$ cat src/rtl/tt_mult_pkg.sv
// Shared types and constants for the sequential 4x4 signed/unsigned multiplier tile.
package tt_mult_pkg;

  typedef enum logic [1:0] {
    IDLE = 2'd0,
    RUN  = 2'd1,
    DONE = 2'd2
  } state_t;

  localparam int OPW = 4;
  localparam int PW  = 8;

  localparam int UIO_START  = 0;
  localparam int UIO_SIGNED = 1;
  localparam int UIO_BUSY   = 2;
  localparam int UIO_DONE   = 3;

  localparam logic [7:0] UIO_OE_MASK = 8'h0C;

endpackage

$ cat src/rtl/mult4_seq_core.sv
// FSM, step counter and shift-add datapath: one partial product per enabled clock.
module mult4_seq_core
  import tt_mult_pkg::*;
(
  input  logic          clk_i,
  input  logic          rst_ni,
  input  logic          en_i,
  input  logic          start_i,
  input  logic          signed_i,
  input  logic [OPW-1:0] a_i,
  input  logic [OPW-1:0] b_i,
  output logic          busy_o,
  output logic          done_o,
  output logic [PW-1:0]  product_o
);

  state_t         state_q, state_d;
  logic [1:0]     step_q, step_d;
  logic [PW-1:0]  acc_q, acc_d;
  logic [PW-1:0]  prod_q, prod_d;
  logic [OPW-1:0] a_q, a_d;
  logic [OPW-1:0] b_q, b_d;
  logic           signed_q, signed_d;

  logic [PW-1:0]  aExt;
  logic [PW-1:0]  addend;
  logic [PW-1:0]  accStep;

  // Two's-complement weight of B[3] is negative, so the last signed step subtracts.
  always_comb begin
    aExt    = signed_q ? {{(PW-OPW){a_q[OPW-1]}}, a_q} : {{(PW-OPW){1'b0}}, a_q};
    addend  = aExt << step_q;
    accStep = acc_q;
    if (b_q[step_q]) begin
      if (signed_q && (step_q == 2'd3)) accStep = acc_q - addend;
      else                              accStep = acc_q + addend;
    end
  end

  always_comb begin
    state_d  = state_q;
    step_d   = step_q;
    acc_d    = acc_q;
    prod_d   = prod_q;
    a_d      = a_q;
    b_d      = b_q;
    signed_d = signed_q;
    unique case (state_q)
      IDLE, DONE: begin
        if (start_i) begin
          a_d      = a_i;
          b_d      = b_i;
          signed_d = signed_i;
          acc_d    = '0;
          step_d   = '0;
          state_d  = RUN;
        end
      end
      RUN: begin
        acc_d  = accStep;
        step_d = step_q + 2'd1;
        if (step_q == 2'd3) begin
          prod_d  = accStep;
          state_d = DONE;
        end
      end
      default: state_d = IDLE;
    endcase
  end

  always_ff @(posedge clk_i or negedge rst_ni) begin
    if (!rst_ni) begin
      state_q  <= IDLE;
      step_q   <= '0;
      acc_q    <= '0;
      prod_q   <= '0;
      a_q      <= '0;
      b_q      <= '0;
      signed_q <= 1'b0;
    end else if (en_i) begin
      state_q  <= state_d;
      step_q   <= step_d;
      acc_q    <= acc_d;
      prod_q   <= prod_d;
      a_q      <= a_d;
      b_q      <= b_d;
      signed_q <= signed_d;
    end
  end

  assign busy_o    = (state_q == RUN);
  assign done_o    = (state_q == DONE);
  assign product_o = prod_q;

endmodule

$ cat src/rtl/tt_um_seq_signed_unsigned_4x4_multiplier.sv
// TinyTapeout wrapper: pin packing, enable gating and the fixed uio direction mask.
module tt_um_seq_signed_unsigned_4x4_multiplier
  import tt_mult_pkg::*;
(
  input  logic       clk,
  input  logic       rst_n,
  input  logic       ena,
  input  logic [7:0] ui_in,
  input  logic [7:0] uio_in,
  output logic [7:0] uo_out,
  output logic [7:0] uio_out,
  output logic [7:0] uio_oe
);

  logic busy;
  logic done;
  logic unusedPins;

  mult4_seq_core u_core (
    .clk_i     (clk),
    .rst_ni    (rst_n),
    .en_i      (ena),
    .start_i   (uio_in[UIO_START]),
    .signed_i  (uio_in[UIO_SIGNED]),
    .a_i       (ui_in[3:0]),
    .b_i       (ui_in[7:4]),
    .busy_o    (busy),
    .done_o    (done),
    .product_o (uo_out)
  );

  always_comb begin
    uio_out           = '0;
    uio_out[UIO_BUSY] = busy;
    uio_out[UIO_DONE] = done;
  end

  assign uio_oe     = UIO_OE_MASK;
  assign unusedPins = ^uio_in[7:2];

endmodule

$ cat config.mk
export PLATFORM = ihp-sg13g2
export DESIGN_NAME = tt_um_seq_signed_unsigned_4x4_multiplier
export DESIGN_NICKNAME = d
export VERILOG_FILES = /design/src/rtl/tt_mult_pkg.sv /design/src/rtl/mult4_seq_core.sv /design/src/rtl/tt_um_seq_signed_unsigned_4x4_multiplier.sv
export SDC_FILE = /design/constraint.sdc
export NUM_CORES = 1
export LEC_CHECK = 0
export BUFFER_PORTS_ARGS = -buffer_cell sg13g2_buf_2
export CORE_MARGIN = 25
export CORE_UTILIZATION = 49
export DETAILED_ROUTE_END_ITERATION = 8
export PLACE_DENSITY = 0.7
export SLEW_MARGIN = 20
export SYNTH_ARGS = -nofsm -noshare
export SYNTH_HDL_FRONTEND = slang
export SYNTH_SLANG_ARGS = --single-unit
$ cat constraint.sdc
create_clock -name clk -period 1.9 [get_ports clk]
set_input_delay 0.095 -clock clk [delete_from_list [all_inputs] [get_ports clk]]
set_output_delay 0.095 -clock clk [all_outputs]
set_load 0.05 [all_outputs]
==> out/results.tsv, run 1 <==
metric	value	unit
status	finished clean	
antenna fix cells	0	
fin nets	356	
Detail Placement HPWL	5940	µm
DRT antenna net count	0	
Multi-input gate area	2240	µm²
RSZ-0062 raised after global routing	yes	
vias in the first global route	1989	
1st-pass router iterations	4	
mapped cell area	4140	µm²
Die W	142	µm
Slew @ Worst Pin	0.291	ns
Main synth FF type	dfrbpq_1	
final hold vios	0	
maxcap violations	0	
max-fanout violation count	0	
list of most frequent post-synthesis cells	dfrbpq_1, o21ai_1, nand2_1, a21oi_1	
Die Area	20100	µm²
GRT Residual Overflow	0	
Die Span Y	142	µm
input/output buffers	22	
hold_ws	0.0349	ns
vias per cell	6.11	
Tot Pwr	4.01	mW
later-pin clock latency in the skew report	0.22	ns
Taps Inserted	0	
core area	7930	µm²
crit share post-route	96.1	%
gpl congestion	0.485	
# IOs	43	
area share of the largest cell type after synthesis	34.4	%
CTS tree	built	
Synth Warn #	1	
Pwr Density	880	nW/µm²
final setup violation count	0	
DRC viols	0	
Hold Path Class	in -> reg	
Netlist cell types	40	
ranking of synthesized cells by area	dfrbpq_1, o21ai_1, a21oi_1	
Area Growth Syn to Fin	10.1	%
clk root buf	buf_4	
FF/Latch Area	1430	µm²
initial antenna violation count	0	
max frequency	0.547	GHz
Area after DPL	4200	µm²
Slew HR	88.4	%
leading area contributor after synthesis	dfrbpq_1	
crit path DAT	1.92	ns
Setup Crit Path Kind	reg -> reg	
cell with the most instances after synthesis	dfrbpq_1	
Avg WL per Cell	23.1	µm
Critical Path Source Type	register	
Pins Over Slew Limit	0	
synthesized flop and latch total	29	
first-pass GRT wire length	12200	µm
Worst Setup End Kind	register	
Filler cells	477	
CTS buffer count	9	
Leak Pwr	229	nW
Initial Utilization	52.2	%
final period demand of the worst path	1.83	ns
Clk pin slew, worst setup/hold paths	0.04	ns
Setup Skew	0.00675	ns
H-tree depth	3	
Worst EP required	1.99	ns
Max IR drop VDD	13.1	mV
clock tree buffer depth	2	
Syn Area/Cell	14.4	µm²
detailed-route via count	2066	
Final Worst Setup Slack	0.0732	ns
FP Rows	23	
initial DRC count	170	
aggregate global-route resource usage	5.39	%
Place WS	0.0539	ns
share of cells above drive strength 1	19.2	%
final instance area	4550	µm²
CTS Sinks	29	
DRT Wirelength	7790	µm
Gate Count Post-Synth	287	
setup tns final	0	ns
Critical Path Fanout Max	6	
largest net degree at the start of global routing	9	
sequential fraction of the synthesis area	34.4	%
kinds of logic after synthesis:
logic type | count (synthesis) | synth area share, %
flip-flops | 29 | 34.4
other | 2 | 0.351
AND/OR/NAND/NOR | 117 | 26.9
buffers and inverters | 45 | 11.5
XOR/XNOR | 11 | 3.86
AO/OA/AOI/OAI | 71 | 17.3
multiplexers | 12 | 5.75
layer usage:
layer	up-vias	wire, µm	global-route usage (%)
Metal3	52	3720	9.20
Metal4	0	279	0.0930
Metal1	1090	-	-
Metal5	-	0	0
Metal2	924	3790	12.6
power by group:
group	total (mW)	internal (mW)	switching, mW
Sequential	1.35	1.20	0.151
Clock	0.331	0.178	0.154
Combinational	2.32	1.03	1.29
Total	4.01	2.41	1.60
worst max-delay path, stage by stage, from the launching register on:
cell and delay, ns:
dfrbpq_2 0.21, buf_8 0.09, or2_2 0.13, a21o_1 0.15
nor4_2 0.20, o21ai_1 0.15, nand2_2 0.08, or4_1 0.10
nand4_1 0.14, nor4_2 0.24, a21oi_1 0.11, o21ai_1 0.10
worst paths after layout:
path	start	to	slack (ns)	depth (start not counted)
min in group asynchronous	rst_n	u_core.product_o[6]	0.13	1
min	ui_in[1]	u_core.a_q[1]	0.03	3
min reg2reg	u_core.product_o[1]	u_core.product_o[1]	0.29	2
max	u_core.a_q[1]	u_core.acc_q[6]	0.07	11
max reg2reg	u_core.a_q[1]	u_core.acc_q[6]	0.07	11
max in group asynchronous	rst_n	u_core.signed_q	1.30	3
state kept, by name (all words and copies together), names as in the netlist:
signal            cells
u_core.state_q        2
u_core.signed_q       1
u_core.a_q            4
u_core.product_o      8
u_core.b_q            4
u_core.acc_q          8
u_core.step_q         2
metrics by stage:
step	util [%]	std cells
after floorplan	-	299
after global placement	53.0	311
after detailed placement	53.0	311
after CTS	54.8	323
after global routing	57.4	338
final	57.4	338
final cells by class:
type | count | share of cell area (%)
Clock inverter | 3 | 0.359
Sequential cell | 29 | 31.4
Timing Repair Buffer | 60 | 12.3
Multi-Input combinational cell | 211 | 49.2
Tie cell | 14 | 2.23
Clock buffer | 9 | 2.87
Inverter | 12 | 1.59
timing repair:
item | 4_1_cts | 5_1_grt
resized for setup | 0 | 18
hold buffers | 0 | 0
setup buffers | 0 | 15
endpoints found under the setup margin | 0 | 3
placed cells by master, fill, tap and decap left out, drive strengths merged, types with 7 or more instances in the layout:
| cell | Yosys | layout |
|---|---|---|
| a21o | 9 | 9 |
| a21oi | 23 | 23 |
| a22oi | 7 | 7 |
| and2 | 8 | 8 |
| buf | 33 | 69 |
| dfrbpq | 29 | 29 |
| inv | 12 | 15 |
| mux2 | 11 | 11 |
| nand2 | 27 | 27 |
| nand2b | 9 | 9 |
| nand3 | 12 | 12 |
| nor2 | 21 | 21 |
| nor2b | 8 | 8 |
| o21ai | 28 | 28 |
| tielo | 1 | 12 |
| xnor2 | 8 | 8 |
(Power assumes the default switching activity.)
==> run 2, diff against run 1 <==
--- a/config.mk
+++ b/config.mk
@@ -5,11 +5,11 @@
 export SDC_FILE = /design/constraint.sdc
 export NUM_CORES = 1
 export LEC_CHECK = 0
-export BUFFER_PORTS_ARGS = -buffer_cell sg13g2_buf_2
 export CORE_MARGIN = 25
 export CORE_UTILIZATION = 49
 export DETAILED_ROUTE_END_ITERATION = 8
-export PLACE_DENSITY = 0.7
+export DONT_BUFFER_PORTS = 1
+export PLACE_DENSITY = 0.64
 export SLEW_MARGIN = 20
 export SYNTH_ARGS = -nofsm -noshare
 export SYNTH_HDL_FRONTEND = slang
==> run 2 against run 1 <==
  * Largest power group unchanged
  * Sequential power rose by 11%
  * Critical path type unchanged
  * Combinational power is 11% lower
  * First-iteration DRC count is 20% lower
  * Global-route usage is 0.14 points higher
  * Highest routed layer unchanged
==> out/results.tsv, run 2 (synthesized netlist as in run 1, its figures left out) <==
metric	value	unit	change
H-tree depth	3		unchanged
RR Startpoint	u_core.step_q[1]		was u_core.a_q[1]
Clk pin slew, worst setup/hold paths	0.04	ns	about the same
clk root buf	buf_4		unchanged
final period demand of the worst path	1.83	ns	about the same
1st-pass router iterations	4		unchanged
placed insts	288		was 311
input/output buffers	0		was 22
gpl congestion	0.495		was 0.485
DRT Wirelength	7970	µm	was 7790 µm
max frequency	0.547	GHz	about the same
vias per cell	6.27		was 6.11
Critical Path Fanout Max	8		was 6
Filler cells	444		was 477
final hold vios	0		unchanged
most frequent cells in the layout	buf_1, o21ai_1, nand2_1, dfrbpq_1, a21oi_1		was buf_1, o21ai_1, nand2_1, buf_2, dfrbpq_1
CP max stage cell	dfrbpq_2		was nor4_2
Area Growth Syn to Fin	7.77	%	was 10.1%
aggregate global-route resource usage	5.53	%	was 5.39%
Max IR drop VDD	10.8	mV	was 13.1 mV
r2r setup slk	0.07	ns	about the same
Pins Over Slew Limit	0		unchanged
share of cells above drive strength 1	12.0	%	was 19.2%
Setup crit end	u_core.acc_q[7]		was u_core.acc_q[6]
first-pass GRT wire length	12300	µm	was 12200 µm
later-pin clock latency in the skew report	0.22	ns	about the same
CTS buffer count	9		unchanged
crit-path most repeated cell	a22oi_1		
clock tree buffer depth	2		unchanged
max-fanout violation count	0		unchanged
initial DRC count	136		was 170
final setup violation count	0		unchanged
largest net degree at the start of global routing	30		was 9
CTS tree	built		unchanged
DRT antenna net count	0		unchanged
detailed-route via count	2030		was 2066
antenna fix cells	0		unchanged
Slew HR	82.4	%	was 88.4%
most common cell after layout, fill and taps aside	buf_1		unchanged
Worst Setup End Kind	register		unchanged
Die W	142	µm	unchanged
Avg WL per Cell	24.6	µm	was 23.1 µm
Slew @ Worst Pin	0.441	ns	was 0.291 ns
initial antenna violation count	0		unchanged
FP Rows	23		unchanged
Crit path largest cell delay	0.24	ns	about the same
maxcap violations	0		unchanged
# IOs	43		unchanged
Reg2Reg Capture Point	u_core.acc_q[7]		was u_core.acc_q[6]
critical-path cell list	buf_8 -> and2_1 -> a22oi_1 -> a22oi_1 -> or3_2 -> a221oi_1 -> o21ai_1 -> and3_1 -> xnor2_1 -> and4_1 -> or3_1		was buf_8 -> or2_2 -> a21o_1 -> nor4_2 -> o21ai_1 -> nand2_2 -> or4_1 -> nand4_1 -> nor4_2 -> a21oi_1 -> o21ai_1
crit path DAT	1.93	ns	was 1.92 ns
DRC viols	0		unchanged
Post-Layout Cell Count	324		was 338
final instance area	4460	µm²	was 4550 µm²
Pwr Density	874	nW/µm²	was 880 nW/µm²
Hold Path Class	in -> reg		unchanged
Initial Utilization	52.2	%	unchanged
Critical Path Source Type	register		unchanged
Taps Inserted	0		unchanged
core area	7930	µm²	unchanged
Setup Skew	0.00471	ns	was 0.00675 ns
reg2reg path depth	11		unchanged
Leak Pwr	239	nW	was 229 nW
crit share post-route	96.3	%	was 96.1%
Area after DPL	4020	µm²	was 4200 µm²
GRT Residual Overflow	0		unchanged
status	finished clean		unchanged
fin nets	342		was 356
vias in the first global route	2001		was 1989
CTS Sinks	29		unchanged
Die Area	20100	µm²	unchanged
Worst EP required	2.00	ns	was 1.99 ns
Setup Crit Path Kind	reg -> reg		unchanged
worst setup path start	u_core.step_q[1]		was u_core.a_q[1]
Detail Placement HPWL	5870	µm	was 5940 µm
Die Span Y	142	µm	unchanged
==> run 2: final cells by class <==
cell class / count / area, µm² / area share (%)
Clock inverter: 3 / 16.3 / 0.366
Timing Repair Buffer: 46 / 470 / 10.5
Tie cell: 14 / 102 / 2.28
Inverter: 12 / 72.6 / 1.63
Multi-Input combinational cell: 211 / 2240 / 50.2
Sequential cell: 29 / 1430 / 32.1
Clock buffer: 9 / 131 / 2.93
==> run 2: how the worst min path moves through the flow <==
| stage | slack (ns) | depth (start not counted) | to | start |
|---|---|---|---|---|
| after global routing | 0.03 | 2 | u_core.step_q[0] | ena |
| after global placement | 0.19 | 2 | u_core.signed_q | uio_in[1] |
| after floorplan | 0.19 | 0 | u_core.a_q[0] | rst_n |
| after CTS | 0.02 | 2 | u_core.step_q[0] | ena |
| after detailed placement | 0.20 | 2 | u_core.signed_q | uio_in[1] |
| final | 0.04 | 2 | u_core.step_q[0] | ena |
==> run 2: per-stage QoR <==
stage          worst slack [ns]  hold slack [ns]  total power, mW  setup TNS [ns]  utilization, %
2_1_floorplan             0.297            0.191             3.21               0               -
3_3_place_gp             0.0644            0.193             3.41               0            50.8
3_5_place_dp             0.0416            0.195             3.45               0            50.8
4_1_cts                  0.0239           0.0247             3.81               0            54.7
5_1_grt                 -0.0223           0.0328             4.17         -0.0223            56.2
6_report                 0.0703           0.0448             3.90               0            56.2
==> run 2: routing by layer <==
| layer | wire, µm | vias up | global-route usage (%) | part of all wire, % |
|---|---|---|---|---|
| Metal1 | - | 1066 | - | - |
| Metal2 | 4120 | 921 | 13.6 | 52 |
| Metal3 | 3580 | 43 | 9.00 | 45 |
| Metal4 | 270 | 0 | 0 | 3.4 |
| Metal5 | 0 | - | 0 | 0 |
==> run 2: power by group <==
| group | total, mW | internal (mW) | switching [mW] |
|---|---|---|---|
| registers | 1.50 | 1.20 | 0.297 |
| clock network | 0.333 | 0.178 | 0.155 |
| logic | 2.07 | 0.938 | 1.13 |
==> run 2: worst max-delay path, delay by kind of cell, from the launching register on <==
kind                      cells  cell delay [ns]
DFF                           1             0.24
xor gates and xnor gates      1             0.11
and+or+nand+nor               5             0.76
buffers and inverters         1             0.10
AOI/OAI and AO/OA             4             0.50
==> run 2: repair_timing <==
action                                 CTS  global route
endpoints found under the hold margin   38             0
setup buffers                            0             9
gates resized for setup                  0             8
setup endpoints to repair                0             3
hold buffers                            10             0
==> run 3, diff against run 2 <==
==> constraint.sdc (replaced) <==
create_clock -name clk -period 2 [get_ports clk]
set_input_delay 0.1 -clock clk [delete_from_list [all_inputs] [get_ports clk]]
set_output_delay 0.1 -clock clk [all_outputs]
set_load 0.05 [all_outputs]
==> run 3 against run 2 <==
  * Cell area decreased by 2.4%
  * Combinational power shrank 9.7%
  * Power fell by 7.8%
  * Hold slack better by 0.0044 ns
  * Sequential power down 5%
  * Count of clock-buffer cells in the layout unchanged
  * Setup slack gained 0.081 ns
  * Critical endpoint unchanged
  * Register-to-register slack improved by 0.08 ns
  * Via count shrank 2.9%
  * Critical path depth stayed put
==> out/results.tsv, run 3 (synthesized netlist as in run 1, its figures left out) <==
metric	value	unit	change
status	finished clean		unchanged
Reg2Reg Capture Point	u_core.acc_q[7]		unchanged
final hold vios	0		unchanged
final cell utilization of the core	54.8	%	was 56.2%
initial antenna violation count	0		unchanged
# IOs	43		unchanged
RR Startpoint	u_core.step_q[0]		was u_core.step_q[1]
CTS Sinks	29		unchanged
Multi-input gate area	2230	µm²	was 2240 µm²
GRT Residual Overflow	0		unchanged
P_sw	1.46	mW	was 1.58 mW
Clk pin slew, worst setup/hold paths	0.04	ns	about the same
later-pin clock latency in the skew report	0.22	ns	about the same
WHS Path Cells	2		unchanged
clock tree buffer depth	2		unchanged
Worst Setup End Kind	register		unchanged
aggregate global-route resource usage	5.28	%	was 5.53%
crit share post-route	92.4	%	was 96.3%
Setup Crit Path Kind	reg -> reg		unchanged
Clock power frac	8.6	%	was 8.5%
CTS tree	built		unchanged
Metal4 wire len	93	µm	was 270 µm
Setup Skew	0.00316	ns	was 0.00471 ns
Critical Path Source Type	register		unchanged
final setup violation count	0		unchanged
crit path DAT	1.96	ns	was 1.93 ns
Worst EP required	2.11	ns	was 2.00 ns
Hold Path Class	in -> reg		unchanged
vias per cell	6.26		was 6.27
P_int	2.13	mW	was 2.32 mW
Hold Startpoint	ena		unchanged
DRT antenna net count	0		unchanged
DRC viols	0		unchanged
routed wire length on Metal3	3490	µm	was 3580 µm
Sw Ratio	40.6	%	about the same
CTS buffer count	9		unchanged
Detail Placement HPWL	5710	µm	was 5870 µm
DRT Wirelength	7630	µm	was 7970 µm
sequential power share	39.4	%	was 38.4%
antenna fix cells	0		unchanged
gpl congestion	0.492		was 0.495
core area	7930	µm²	unchanged
vias in the first global route	1941		was 2001
Slew @ Worst Pin	0.442	ns	was 0.441 ns
clk root buf	buf_4		unchanged
Leak Pwr	243	nW	was 239 nW
Pwr Density	826	nW/µm²	was 874 nW/µm²
max-fanout violation count	0		unchanged
H-tree depth	3		unchanged
Worst Hold Endpoint	u_core.step_q[0]		unchanged
Avg WL per Cell	24.2	µm	was 24.6 µm
first-pass GRT wire length	12000	µm	was 12300 µm
Max IR drop VDD	8.46	mV	was 10.8 mV
reg2reg path depth	11		unchanged
initial DRC count	141		was 136
Critical Path Fanout Max	6		was 8
1st-pass router iterations	4		unchanged
maxcap violations	0		unchanged
share of cells above drive strength 1	10.5	%	was 12.0%
RSZ-0062 raised after global routing	no		
Initial Utilization	52.2	%	unchanged
Area Growth Syn to Fin	5.13	%	was 7.77%
most frequent cells in the layout	o21ai_1, dfrbpq_1, nand2_1, a21oi_1, buf_1		was buf_1, o21ai_1, nand2_1, dfrbpq_1, a21oi_1
largest net degree at the start of global routing	30		unchanged
final period demand of the worst path	1.85	ns	was 1.83 ns
r2r setup slk	0.15	ns	was 0.07 ns
FF/Latch Area	1420	µm²	was 1430 µm²
Die W	142	µm	unchanged
Filler cells	464		was 444
fin nets	333		was 342
wire length on Metal2	4050	µm	was 4120 µm
Die Area	20100	µm²	unchanged
Slew HR	82.4	%	about the same
Pins Over Slew Limit	0		unchanged
Die Span Y	142	µm	unchanged
input/output buffers	0		unchanged
Combinational Power Share	52.0	%	was 53.0%
FP Rows	23		unchanged
detailed-route via count	1972		was 2030
Taps Inserted	0		unchanged
setup tns final	0	ns	unchanged
max frequency	0.541	GHz	was 0.547 GHz
==> run 3: changes by cell type in the layout (fill, tap and decap cells not counted), moves of 2 or more <==
| cell | previous run | this run |
|---|---|---|
| dfrbpq_2 | 5 | 1 |
| buf_1 | 30 | 22 |
| buf_8 | 2 | 0 |
| dfrbpq_1 | 24 | 28 |
==> run 3: layout make-up <==
cell class | count | area share (%)
inverter | 12 | 1.67
clock buffer | 9 | 3.01
timing repair buffer | 37 | 8.60
multi-input combinational | 211 | 51.3
sequential | 29 | 32.7
tie | 14 | 2.34
clock inverter | 3 | 0.376
==> run 3: critical path, cell delays in order, from the launching register on <==
cell,delay (ns)
dfrbpq_1,0.24
buf_2,0.14
nand3b_1,0.08
nand3b_1,0.11
a21o_1,0.14
a21o_2,0.16
a21o_2,0.17
o21ai_1,0.13
and3_1,0.18
xnor2_1,0.12
and4_1,0.19
or3_1,0.08
==> run 3: worst max-delay path by stage <==
stage	to	startpoint	cells past startpoint
floorplan	u_core.product_o[6]	u_core.a_q[0]	11
global placement	u_core.acc_q[7]	u_core.a_q[1]	11
detailed placement	u_core.product_o[6]	u_core.a_q[1]	11
CTS	u_core.acc_q[7]	u_core.a_q[1]	11
global route	u_core.product_o[6]	u_core.a_q[0]	10
finish	u_core.acc_q[7]	u_core.step_q[0]	11
==> run 3: power groups by stage <==
| stage | logic, mW | clock network [mW] | registers (mW) |
|---|---|---|---|
| 2_1_floorplan | 1.71 | 0 | 1.35 |
| 3_3_place_gp | 1.78 | 0 | 1.43 |
| 3_5_place_dp | 1.80 | 0 | 1.43 |
| 4_1_cts | 1.83 | 0.321 | 1.42 |
| 5_1_grt | 2.06 | 0.346 | 1.45 |
| 6_report | 1.87 | 0.310 | 1.42 |
==> run 3: timing repair <==
item,in CTS,in global routing
hold buffers,10,0
setup buffers,0,1
endpoints found under the hold margin,38,0
resized for setup,0,5
setup endpoints to repair,0,3
==> run 3: per-layer routing <==
metal / vias to the layer above / part of all wire, % / GRT usage (%)
Metal1: 1046 / - / -
Metal2: 891 / 53 / 13.3
Metal3: 35 / 46 / 8.36
Metal4: 0 / 1.2 / 0
Metal5: - / 0 / 0
==> run 3: per-stage QoR <==
| stage | setup slack, ns | area [µm²] | total power [mW] | hold WS [ns] | cells |
|---|---|---|---|---|---|
| detailed placement | 0.127 | 3980 | 3.23 | 0.200 | 287 |
| global placement | 0.139 | 3980 | 3.20 | 0.200 | 287 |
| global route | 0.00608 | 4350 | 3.85 | 0.0275 | 315 |
| CTS | 0.102 | 4290 | 3.57 | 0.0311 | 309 |
| finish | 0.151 | 4350 | 3.59 | 0.0493 | 315 |
| floorplan | 0.397 | 4220 | 3.05 | 0.196 | 299 |
